--- config.mk ---
export PLATFORM = asap7
export DESIGN_NAME = wb_select_pipe
export DESIGN_NICKNAME = d
export VERILOG_FILES = /design/src/rtl/wb_select_pipe.sv
export SDC_FILE = /design/constraint.sdc
export NUM_CORES = 1
export LEC_CHECK = 0
export BUFFER_PORTS_ARGS = -buffer_cell BUFx4_ASAP7_75t_R
export CORE_AREA = 1.2 1.2 13.6 13.8
export CORNER = BC
export CTS_BUF_LIST = BUFx16f_ASAP7_75t_R
export DETAILED_ROUTE_END_ITERATION = 8
export DIE_AREA = 0 0 14.8 15
export PLACE_DENSITY = 0.83
export SLEW_MARGIN = 15
export SYNTH_ARGS = -nofsm -noshare
export SYNTH_HDL_FRONTEND = slang
export SYNTH_SLANG_ARGS = --single-unit
--- constraint.sdc ---
# times in ps, capacitances in fF
create_clock -name clk -period 220 [get_ports clk]
set_clock_uncertainty 10 [all_clocks]
set_input_delay 44 -clock clk [delete_from_list [all_inputs] [get_ports clk]]
set_output_delay 44 -clock clk [all_outputs]
set_load 1 [all_outputs]
--- src/rtl/wb_select_pipe.sv ---
// MEM/WB pipeline register with destination and writeback-data selection.
// Define WB_LOAD_EXT_EN to build the byte/halfword load extension; otherwise loads pass the word through.
module wb_select_pipe #(
    parameter int DW          = 32,
    parameter int AW          = 5,
    parameter int LINK_REG    = 31,
    parameter int LINK_OFFSET = 8
) (
    input  logic          clk,
    input  logic          reset,
    input  logic          en,
    input  logic          flush,
    input  logic          in_valid,
    input  logic          reg_write,
    input  logic [AW-1:0] rt,
    input  logic [AW-1:0] rd,
    input  logic [1:0]    reg_dst,
    input  logic [1:0]    wb_sel,
    input  logic [2:0]    load_type,
    input  logic [1:0]    addr_lo,
    input  logic [DW-1:0] alu_result,
    input  logic [DW-1:0] mem_rdata,
    input  logic [DW-1:0] pc,
    output logic          wb_valid,
    output logic          wb_we,
    output logic [AW-1:0] wb_addr,
    output logic [DW-1:0] wb_data,
    output logic [DW-1:0] wb_pc
);

    logic [AW-1:0] addr_c;
    logic          we_c;
    logic [DW-1:0] load_c;
    logic [DW-1:0] data_c;

    always_comb begin
        addr_c = rt;
        case (reg_dst)
            2'b01:   addr_c = rd;
            2'b10:   addr_c = AW'(LINK_REG);
            default: addr_c = rt;
        endcase
    end

    assign we_c = in_valid & reg_write & (addr_c != '0);

`ifdef WB_LOAD_EXT_EN
    logic [7:0]  byte_c;
    logic [15:0] half_c;

    always_comb begin
        byte_c = mem_rdata[7:0];
        case (addr_lo)
            2'd1:    byte_c = mem_rdata[15:8];
            2'd2:    byte_c = mem_rdata[23:16];
            2'd3:    byte_c = mem_rdata[31:24];
            default: byte_c = mem_rdata[7:0];
        endcase
    end

    // addr_lo[0] is deliberately ignored for halves; misalignment is trapped elsewhere
    assign half_c = addr_lo[1] ? mem_rdata[31:16] : mem_rdata[15:0];

    always_comb begin
        load_c = mem_rdata;
        case (load_type)
            3'b001:  load_c = {{(DW-8){byte_c[7]}}, byte_c};
            3'b010:  load_c = {{(DW-8){1'b0}}, byte_c};
            3'b011:  load_c = {{(DW-16){half_c[15]}}, half_c};
            3'b100:  load_c = {{(DW-16){1'b0}}, half_c};
            default: load_c = mem_rdata;
        endcase
    end
`else
    logic unused_load_ctl;

    assign unused_load_ctl = ^{load_type, addr_lo};
    assign load_c = mem_rdata;
`endif

    always_comb begin
        data_c = '0;
        case (wb_sel)
            2'b00:   data_c = alu_result;
            2'b01:   data_c = load_c;
            2'b10:   data_c = pc + DW'(LINK_OFFSET);
            default: data_c = '0;
        endcase
    end

    always_ff @(posedge clk or posedge reset) begin
        if (reset) begin
            wb_valid <= 1'b0;
            wb_we    <= 1'b0;
            wb_addr  <= '0;
            wb_data  <= '0;
            wb_pc    <= '0;
        end else if (flush) begin
            wb_valid <= 1'b0;
            wb_we    <= 1'b0;
            wb_addr  <= '0;
            wb_data  <= '0;
            wb_pc    <= '0;
        end else if (en) begin
            wb_valid <= in_valid;
            wb_we    <= we_c;
            wb_addr  <= addr_c;
            wb_data  <= data_c;
            wb_pc    <= pc;
        end
    end

endmodule

Yosys cells after proc, flatten, opt, wreduce, memory -nomap -nowiden
Cells that the tools add are included.
{"block": "word_totals", "wordCells": 27, "in_bits": 121, "register_bits": 71}
{"block": "classes", "n_mux": 12, "n_reduce_logical": 3, "n_addsub": 1, "eq_ne": 4, "bitwise": 2}
{"operator": "$mux W32", "count": 4}
{"operator": "$pmux W32 S3", "count": 1}
{"operator": "$add A32 B4 Y32 const B", "count": 1}
{"operator": "$mux W5", "count": 2}
{"operator": "$pmux W5 S2", "count": 1}
{"operator": "$reduce_bool A5 Y1", "count": 1}
{"operator": "$eq A2 B1 Y1 const B", "count": 2}
{"operator": "$eq A2 B2 Y1 const B", "count": 2}
{"operator": "$mux W1", "count": 4}
{"operator": "$and A1 B1 Y1", "count": 2}
{"operator": "$logic_not A2 Y1", "count": 1}
{"operator": "$reduce_bool A2 Y1", "count": 1}

Logic depth before layout (Yosys ltp)
Gate-level depths: netlist of the first run.
{"block": "depth", "word_depth": 6, "depth_mapped": 7, "mapped_depth_nobuf": 5}

Worst setup path before layout of the first run
No wires, ideal clock.
{"block": "synth_path", "path_type": "in2reg", "startpoint": "input pc[3]", "endpoint": "register wb_data[22]", "setup_time_ps": 14.8, "stages": 7, "setup_slack_ps": 8.8, "t_arrival_ps": 186.4, "cell_sequence": "BUFx6f -> AND4x2 -> AND4x1 -> BUFx6f -> AND5x2 -> XOR2x1 -> AO222x2"}
{"block": "synth_via", "elab_chain_len": 4}
{"item": "from (decl)", "line": "23", "text": "input logic [DW-1:0] pc,"}
{"item": "$add A32 B4 Y32", "line": "86", "text": "2'b10: data_c = pc + DW'(LINK_OFFSET);"}
{"item": "$pmux W32 S3", "line": "83", "text": "case (wb_sel)"}
{"item": "$mux W32", "line": "104", "text": "end else if (en) begin"}
{"item": "$mux W32", "line": "98", "text": "end else if (flush) begin"}
{"item": "to (signal assigned)", "line": "108", "text": "wb_data <= data_c;"}
{"item": "to (decl)", "line": "27", "text": "output logic [DW-1:0] wb_data,"}
Every way passes these cells. The select of a mux whose other input is x is not followed.
A chain may end at the register's enable or synchronous reset.

Worst setup path in the final report of the first run
{"block": "layout_path", "startpoint": "input pc[6]", "endpoint": "register wb_data[13]"}
Same word-level chain as after synthesis.

==> metrics, run 1 <==
Placement Setup Slack -3.68 ps; clock sink count 71; vias per cell 7.03; FF-to-FF End wb_data[24]; Die Span Y 15 um; setup repair bufs after CTS 0; post-synth top area share 40.0%; CTS root buffer BUFx16f; global-route wire length before repair 2.97 mm; r2r startpoint wb_data[24]; Post-Synthesis Cells 490; HPWL Detailed 1.59 mm; number of antenna repair diodes 0; crit path max fanout 5; cell family with most CP delay simple AND/OR/NAND/NOR gates; post-synthesis compound-gate area fraction 26.2%; PortBufs 186; worst-margin pin slew 69.7 ps; Placed Area 93.3 um2; dominant cells by area after synthesis DFFASRHQNx1 40%, OA211x2 8.1%, NAND2x1 5.8%; first-pass iteration count of the detailed router 4; Pleak 0.0525 uW; vias after detailed routing 6064; Final Cell Area 96.6 um2; synthesized area 67.3 um2; worst hold slack 10.2 ps; Syn Area/Cell 0.137 um2; DIE AREA 222 um2; Syn. warnings 1; CTS tree built; Power Density 14200 nW/um2; Final GP Congestion 0.581; largest net degree at the start of global routing 41; r2r worst-path depth 3; Worst R2R Setup Slack 112 ps; Hold Crit Start flush; non-filler cells, final 862; nets@finish 886; commonest cells in the netlist 84 x INVx1, 71 x DFFASRHQNx1, 47 x OA211x2; post-synthesis xor/xnor area fraction 4.94%; most common cell in the netlist INVx1; DRC viols 0; hold path cells 2; Reg area 26.9 um2; slowest stage delay, CP 40 ps; total power 1370 uW; Hold EP wb_data[30]; share of cells above drive strength 1 49.0%; grt ovf 0; htree depth 3; Final min period 188 ps; final hold violations 0; Global Route Usage Sum 10.7%; CP Launch Type input pin; Worst Hold Class in2reg; post-synthesis adder-cell area fraction 0%; row cnt 46; largest area contributor in the netlist DFFASRHQNx1; Placed Cells 846; clock slew at reported path FFs 8 ps; Crit path arrival time 198 ps; simple-gate share of the synthesized area 19.3%; area grow syn2layout 43.6%; CP endpoint kind flip-flop; setup slack after layout 31.9 ps; Multi-input gate area 34.0 um2; WL per Instance 2.26 um; Skew-Pair Late Insertion Delay 36 ps; register area share after synthesis 40.0%; Most used DFF post-synth DFFASRHQNx1; number of global-route vias before repair 5697; main combinational cell family by area after synthesis compound AO/OA/AOI/OAI gates; post-cts sizing count 0; clock buffer depth 2; Placeable Area 153 um2; Rel. slew slack 78.2%; critical path class in2reg; slowest CP cell AND5x1; WL final 1.95 mm; fillers 753; die width 14.8 um; CTS buffer count 9; Max Transition Viols Final 0; async set or reset register ratio after synthesis 100%; Yosys cell types 36; initial core utilization 44.0%; Yosys reg bits 71; crit-path cells BUFx4 > AND4x2 > AND5x1 > XOR2x2 > AO221x1 > OA211x2; remaining antenna violation count 0; crit share post-route 85.5%; DR iter-0 viols 183; Peak supply drop 5160 uV; RSZ-0062 raised after global routing no; Max-cap violations 0; hold_buf cts 0; Max Clock Freq 5.32 GHz; crit path buf inv count 1; Setup Viol. Count Final 0; worst path required time 230 ps; outcome completed; Ports 192
==> metrics by stage <==
stage / TNS (ps) / utilization, %
after floorplan: 0 / -
after global placement: -16.6 / 61.0
after detailed placement: -19.3 / 61.0
after CTS: 0 / 63.2
after global routing: 0 / 63.2
final: 0 / 63.2
==> worst max path at each step <==
stage	cells after the start	to	start
2_1_floorplan	7	wb_data[22]	pc[3]
3_3_place_gp	7	wb_data[25]	pc[6]
3_5_place_dp	7	wb_data[25]	pc[6]
4_1_cts	6	wb_data[13]	pc[6]
5_1_grt	7	wb_data[28]	pc[6]
6_report	6	wb_data[13]	pc[6]
==> cell usage in the layout, fill, tap and decap left out, drive strengths merged <==
cell       netlist  layout
AND4            15      15
AOI211           4       4
XNOR2            6       6
AND2            39      39
NOR2             2       2
OR4              1       1
AO221           11      11
INV             84      91
AO32             4       4
AND5             8       8
DFFASRHQN       71      71
OR5              3       3
NAND3            2       2
OAI21            1       1
OA211           47      47
NOR3             1       1
AO21            35      35
TIEHI            1      71
AO22            13      13
AO222           10      10
NAND2           45      45
OA21            12      12
XOR2            14      14
OR3              2       2
AND3            16      16
BUF             33     236
OA31             2       2
OA22             5       5
AOI21            3       3
==> final cells by class <==
cell class / count / area share, %
tie: 71 / 3.21
multi-input combinational: 301 / 35.1
inverter: 84 / 3.83
tap: 92 / 2.78
timing repair buffer: 227 / 23.8
sequential: 71 / 27.9
clock inverter: 7 / 0.407
clock buffer: 9 / 2.99
==> state kept, by name, summed over array words and instances, names as in the netlist <==
signal and count:
wb_pc 32, wb_valid 1, wb_we 1, wb_addr 5
wb_data 32
==> power breakdown <==
part	internal [uW]	switching [uW]
combinational	225	163
clock	380	216
sequential	371	17.4
==> kinds of logic after synthesis <==
logic type,after synthesis
other,1
DFF,71
xor gates and xnor gates,20
AOI/OAI and AO/OA,147
and+or+nand+nor,134
buffers and inverters,117
==> routing by layer <==
| metal | GRT usage, % | wire, um | up-vias |
|---|---|---|---|
| M1 | - | - | 2188 |
| M2 | 22.3 | 613 | 3209 |
| M3 | 20.4 | 909 | 529 |
| M4 | 4.25 | 272 | 138 |
| M5 | 5.65 | 152 | 0 |
| M6 | 0 | 0 | 0 |
| M7 | 0 | 0 | - |
Power figures use the tool's default switching activity.
==> run 2, diff against run 1 <==
--- a/config.mk
+++ b/config.mk
@@ -5,13 +5,16 @@
 export SDC_FILE = /design/constraint.sdc
 export NUM_CORES = 1
 export LEC_CHECK = 0
+export ABC_AREA = 1
 export BUFFER_PORTS_ARGS = -buffer_cell BUFx4_ASAP7_75t_R
+export CAP_MARGIN = 30
 export CORE_AREA = 1.2 1.2 13.6 13.8
 export CORNER = BC
 export CTS_BUF_LIST = BUFx16f_ASAP7_75t_R
 export DETAILED_ROUTE_END_ITERATION = 8
 export DIE_AREA = 0 0 14.8 15
 export PLACE_DENSITY = 0.83
+export REMOVE_ABC_BUFFERS = 1
 export SLEW_MARGIN = 15
 export SYNTH_ARGS = -nofsm -noshare
 export SYNTH_HDL_FRONTEND = slang
==> run 2 against run 1 <==
Routed wire length down 4.3%. Non-clock buffer count decreased by 23. Via count is 4.7% lower. First-iteration DRC count decreased by 53%. Critical path type unchanged. Clock-buffer cell count is the same.
==> metrics, run 2 <==
outcome completed; CTS buffer count 9 (unchanged); WL per Instance 2.16 um (-4.5%); htree depth 3 (unchanged); most common cell in the netlist INVx1; Global Route Usage Sum 10.3% (-0.33 points); Max Clock Freq 5.42 GHz (+1.9%); commonest cells in the netlist 101 x INVx1, 71 x DFFASRHQNx1, 70 x NAND2x1; fillers 817 (+8.5%); largest net degree at the start of global routing 33 (-20%); Placement Setup Slack 0.374 ps (+4.05 ps); Power Density 13600 nW/um2 (-4.5%); row cnt 46 (unchanged); dominant cells by area after synthesis DFFASRHQNx1 40%, AO22x1 13%, NAND2x1 9.0%; async set or reset register ratio after synthesis 100% (unchanged); clock slew at reported path FFs 8 ps (about the same); Skew-Pair Late Insertion Delay 36 ps (about the same); remaining antenna violation count 0 (unchanged); worst path required time 230 ps (about the same); first-pass iteration count of the detailed router 4 (unchanged); Max-cap violations 0 (unchanged); die width 14.8 um (unchanged); post-cts sizing count 0 (unchanged); vias after detailed routing 5778 (-4.7%); WL final 1.86 mm (-4.3%); Syn Area/Cell 0.135 um2 (-1.9%); critical path class in2reg; number of global-route vias before repair 5685 (-0.21%); Reg area 26.9 um2 (unchanged); Worst Hold Class in2async; DR iter-0 viols 86 (-53%); Post-Synthesis Cells 505 (+3.1%); setup slack after layout 35.5 ps (+3.59 ps); CP endpoint kind flip-flop; Multi-input gate area 34.8 um2 (+2.5%); HPWL Detailed 1.47 mm (-7.8%); Most used DFF post-synth DFFASRHQNx1; number of antenna repair diodes 0 (unchanged); register area share after synthesis 39.6% (-0.42 points); DRC viols 0 (unchanged); post-synth top area share 39.6% (-0.42 points); area grow syn2layout 41.3%; Crit path arrival time 195 ps (-4 ps); Sum Neg Setup Slack 0 ps (unchanged); CTS tree built; DIE AREA 222 um2 (unchanged); global-route wire length before repair 2.89 mm (-3.0%); Pleak 0.0478 uW (-8.9%); Placeable Area 153 um2 (unchanged); vias per cell 6.69 (-4.9%); clock sink count 71 (unchanged); CTS root buffer BUFx16f; largest area contributor in the netlist DFFASRHQNx1; commonest non-fill, non-tap cell in the layout BUFx4; Yosys cell types 30 (-17%); share of cells above drive strength 1 32.0% (-17 points); hold_buf cts 0 (unchanged); CP Launch Type input pin; Max Transition Viols Final 0 (unchanged); worst-margin pin slew 73.0 ps (+3.31 ps); Syn. warnings 1 (unchanged); commonest non-fill, non-tap cells in the layout 186 x BUFx4, 103 x INVx1, 71 x DFFASRHQNx1, 71 x TIEHIx1, 70 x NAND2x1; PortBufs 186 (unchanged); RSZ-0062 raised after global routing no; Yosys reg bits 71 (unchanged); biggest regs wb_data (32), wb_pc (32), wb_addr (5); setup repair bufs after CTS 0 (unchanged); grt ovf 0 (unchanged); Ports 192 (unchanged); Final min period 185 ps (-3.59 ps); Die Span Y 15 um (unchanged); clock buffer depth 2 (unchanged); Final GP Congestion 0.595 (+2.4%); synthesized area 68.0 um2 (+1.1%); Peak supply drop 5420 uV (+4.9%); initial core utilization 44.5% (+0.47 points); nets@finish 888 (+0.23%); Rel. slew slack 77.2% (-1.0 points); crit path max fanout 6 (+1); final hold violations 0 (unchanged); crit share post-route 83.9% (-1.6 points); Setup Viol. Count Final 0 (unchanged)
==> run 2: changes by cell type after synthesis, moves of 14 or more <==
cell     before  now
AND2x2       39    4
AO21x1       35   12
AO22x1       12   69
AOI21x1       3   33
INVx1        84  101
NAND2x1      45   70
NOR2x1        2   36
OA211x2      47    0
OAI21x1       1   26
OAI22x1       0   14
==> run 2: metrics by stage <==
stage / power [uW] / util [%] / area (um2) / std cells / hold WS, ps
6_report: 1300 / 62.8 / 96.1 / 864 / 10.4
5_1_grt: 1340 / 62.8 / 96.1 / 864 / 10.2
4_1_cts: 1310 / 62.8 / 96.1 / 864 / 9.54
3_5_place_dp: 709 / 60.7 / 92.8 / 848 / 28.5
3_3_place_gp: 705 / 60.7 / 92.8 / 848 / 28.0
2_1_floorplan: 535 / - / 69.3 / 552 / 26.8
==> run 2: path summary, 6_finish.rpt <==
path / start / to / slack (ps) / cells past startpoint
hold reg to reg: wb_data[8] / wb_data[8] / 29 / 1
hold / removal: reset / wb_data[8] / 10 / 2
max in group asynchronous: reset / wb_pc[20] / 140 / 3
setup reg to reg: wb_data[12] / wb_data[12] / 122 / 3
min in group clk: pc[2] / wb_pc[2] / 16 / 2
setup / recovery: pc[3] / wb_data[15] / 35 / 8
==> run 2: power by group <==
group | internal (uW) | total [uW] | switching (uW)
sequential | 352 | 363 | 11.4
combinational | 173 | 341 | 168
clock | 380 | 599 | 219
total | 905 | 1300 | 398
==> run 2: final cells by class <==
type / instances / share of cell area [%]
repair buffers: 204 / 21.6
well taps: 92 / 2.79
multi-input cells: 308 / 36.2
tie cells: 71 / 3.23
flip-flops and latches: 71 / 28.0
inverters: 102 / 4.69
clock buffers: 9 / 3.00
clock inverters: 7 / 0.410
==> run 2: critical path, cell delays in order <==
cell and delay [ps]:
BUFx4 19, NAND2x2 15, NOR2x2 19, NAND2x2 24
NOR2x1 24, XOR2x2 30, AOI21x1 8, OAI21x1 10
==> run 2: cell families (layout without fill, tap and decap cells) <==
family,after synthesis,in the layout,synth area share [%]
other,1,71,0.0643
and+or+nand+nor,140,140,20.1
xor gates and xnor gates,9,9,2.14
AOI/OAI and AO/OA,159,159,28.9
buffers and inverters,125,322,9.20
DFF,71,71,39.6
==> run 2: per-layer routing <==
layer  vias to the layer above  GRT usage [%]  wire (um)
M5                           0           3.85        106
M2                        3146           21.2        633
M1                        2111              -          -
M4                         115           3.54        199
M7                           -              0          0
M6                           0              0          0
M3                         406           21.7        923
==> run 3, diff against run 2 <==
--- a/config.mk
+++ b/config.mk
@@ -13,7 +13,7 @@
 export CTS_BUF_LIST = BUFx16f_ASAP7_75t_R
 export DETAILED_ROUTE_END_ITERATION = 8
 export DIE_AREA = 0 0 14.8 15
-export PLACE_DENSITY = 0.83
+export PLACE_DENSITY = 0.86
 export REMOVE_ABC_BUFFERS = 1
 export SLEW_MARGIN = 15
 export SYNTH_ARGS = -nofsm -noshare
==> constraint.sdc (replaced) <==
# times in ps, capacitances in fF
create_clock -name clk -period 158 [get_ports clk]
set_clock_uncertainty 10 [all_clocks]
set_input_delay 31.6 -clock clk [delete_from_list [all_inputs] [get_ports clk]]
set_output_delay 31.6 -clock clk [all_outputs]
set_load 1 [all_outputs]
==> run 3 against run 2 <==
Final cell count is 7.9% higher. Global-route usage is 0.75 points higher. Die area stayed put. Sequential power is 39% higher. Sequential share of layout area is 2.0 points lower. Combinational power is 57% higher. Total power is 43% higher. Via count is 5.1% higher. Clock-buffer cell count stayed put. Hold slack worse by 7.1 ps. Worst setup slack worse by 35 ps.
==> metrics, run 3 (synthesis gave the netlist of run 2 again) <==
routed length on M3 996 um (+7.9%); Setup Viol. Count Final 0 (unchanged); remaining antenna violation count 0 (unchanged); CTS buffer count 9 (unchanged); slowest stage delay, CP 27 ps (-2 ps); Final min period 157 ps; Ports 192 (unchanged); Max Clock Freq 6.36 GHz; Global Route Usage Sum 11.1% (+0.75 points); number of antenna repair diodes 0 (unchanged); Worst R2R Setup Slack 59 ps (-63 ps); Crit path arrival time 167 ps (-28 ps); Peak supply drop 7080 uV (+31%); vias after detailed routing 6073 (+5.1%); Hold Crit Start pc[2]; worst path required time 168 ps (-63 ps); crit path max fanout 5 (-1); Final GP Congestion 0.606 (+1.9%); grt ovf 0 (unchanged); DIE AREA 222 um2 (unchanged); htree depth 3 (unchanged); Sum Neg Setup Slack 0 ps (unchanged); area grow syn2layout 52.2%; clock buffer depth 2 (unchanged); RSZ-0062 raised after global routing yes; CTS tree built; Max Transition Viols Final 0 (unchanged); slowest CP cell XOR2x2; r2r worst-path depth 3 (unchanged); PortBufs 186 (unchanged); crit-path cells BUFx12f > NAND2x2 > NOR2x1 > NAND2x2 > NOR2x2 > XOR2x2 > AOI21x1 > OAI22x1; WL final 1.99 mm (+6.9%); Rel. slew slack 54.0% (-23 points); DRC viols 0 (unchanged); crit path buf inv count 1 (unchanged); nets@finish 957 (+7.8%); clock sink count 71 (unchanged); number of global-route vias before repair 5911 (+4.0%); most frequent cell on the critical path NAND2x2; CP Launch Type input pin; CP Depth 8 (unchanged); WL M4 237 um (+19%); Die Span Y 15 um (unchanged); FF-to-FF End wb_data[12]; Max-cap violations 0 (unchanged); Power Density 18000 nW/um2 (+33%); crit share post-route 99.6%; Pleak 0.0552 uW (+16%); vias per cell 6.52 (-2.6%); largest net degree at the start of global routing 57 (+73%); clock slew at reported path FFs 9 ps (about the same); fillers 752 (-8.0%); commonest non-fill, non-tap cells in the layout 181 x BUFx4, 103 x INVx1, 71 x DFFASRHQNx1, 71 x TIEHIx1, 69 x AO22x1; row cnt 46 (unchanged); WL per Instance 2.14 um (-0.93%); r2r startpoint wb_data[12]; HPWL Detailed 1.60 mm (+9.3%); hold path cells 2; commonest non-fill, non-tap cell in the layout BUFx4; Placeable Area 153 um2 (unchanged); critical path class in2reg; die width 14.8 um (unchanged); non-filler cells, final 932 (+7.9%); Hold EP wb_pc[2]; total power 1860 uW (+43%); outcome completed; worst-margin pin slew 147 ps (+74.2 ps); share of cells above drive strength 1 38.5% (+6.5 points); DR iter-0 viols 96 (+12%); M2 Routed Length 632 um (-0.16%); CP endpoint kind flip-flop; biggest regs wb_data (32), wb_pc (32), wb_addr (5); CTS root buffer BUFx16f; Util after Layout 67.7% (+4.9 points); global-route wire length before repair 3.08 mm (+6.7%); Worst Hold Class in2reg; Placed Cells 909 (+7.2%); initial core utilization 44.5% (unchanged); first-pass iteration count of the detailed router 3 (-1); cell family with most CP delay simple AND/OR/NAND/NOR gates; Skew-Pair Late Insertion Delay 36 ps (about the same); final hold violations 0 (unchanged)
==> run 3: cell types whose count changed in the layout (fill, tap and decap cells not counted) <==
cell,previous run,this run
BUFx6f,4,16
BUFx3,14,67
NAND2x1,70,65
BUFx12f,0,2
BUFx4,186,181
NAND2x2,3,8
INVx2,3,4
INVx3,3,1
NOR2x1,36,33
BUFx2,0,3
NOR2x2,7,10
BUFx4f,0,4
==> run 3: through the flow <==
step	area [um2]	hold WS, ps	worst slack [ps]
global route	104	2.24	-1.74
CTS	102	0.976	-0.483
finish	104	3.29	0.684
floorplan	69.3	23.5	-118
global placement	98.8	28.0	-40.4
detailed placement	98.8	28.8	-42.1
==> run 3: what timing repair did <==
action                                 in CTS  in global routing
setup buffers                               2                  3
gates resized for setup                     4                 14
endpoints found under the hold margin       1                  2
hold buffers                                1                  2
pin swaps                                   5                 13
setup endpoints to repair                   4                  9
==> run 3: final cells by class <==
class                      count  area, um2  area share [%]
inverter                     102       4.51            4.35
clock buffer                   9       2.89            2.79
clock inverter                 6      0.306           0.296
tie                           71       3.11            3.00
multi-input combinational    308       35.3            34.1
sequential                    71       26.9            26.0
timing repair buffer         273       27.9            26.9
tap                           92       2.68            2.59
==> run 3: worst max path at each step <==
stage | start | end | slack, ps
2_1_floorplan | flush | wb_addr[0] | -118
3_3_place_gp | pc[3] | wb_data[15] | -40
3_5_place_dp | pc[3] | wb_data[15] | -42
4_1_cts | pc[6] | wb_data[14] | -0.5
5_1_grt | pc[3] | wb_data[13] | -2
6_report | pc[3] | wb_data[14] | 0.7
==> run 3: worst register-to-register path: cells and delay by family (launching register included) <==
kind	cells	stage delay, ps
flip-flops	1	38
AND/OR/NAND/NOR	1	16
buffers and inverters	1	11
AO/OA/AOI/OAI	1	11
==> run 3: where the power goes <==
part           internal (uW)  switching, uW  total (uW)
Clock                    525            293         818
Sequential               490           15.9         506
Combinational            286            251         537
==> run 3: layer usage <==
metal,part of all wire (%),vias to the layer above,track usage (%)
M6,0,0,0
M7,0,-,0
M1,-,2248,-
M3,50,476,23.0
M2,32,3227,22.7
M4,12,120,3.79
M5,6.3,2,4.71
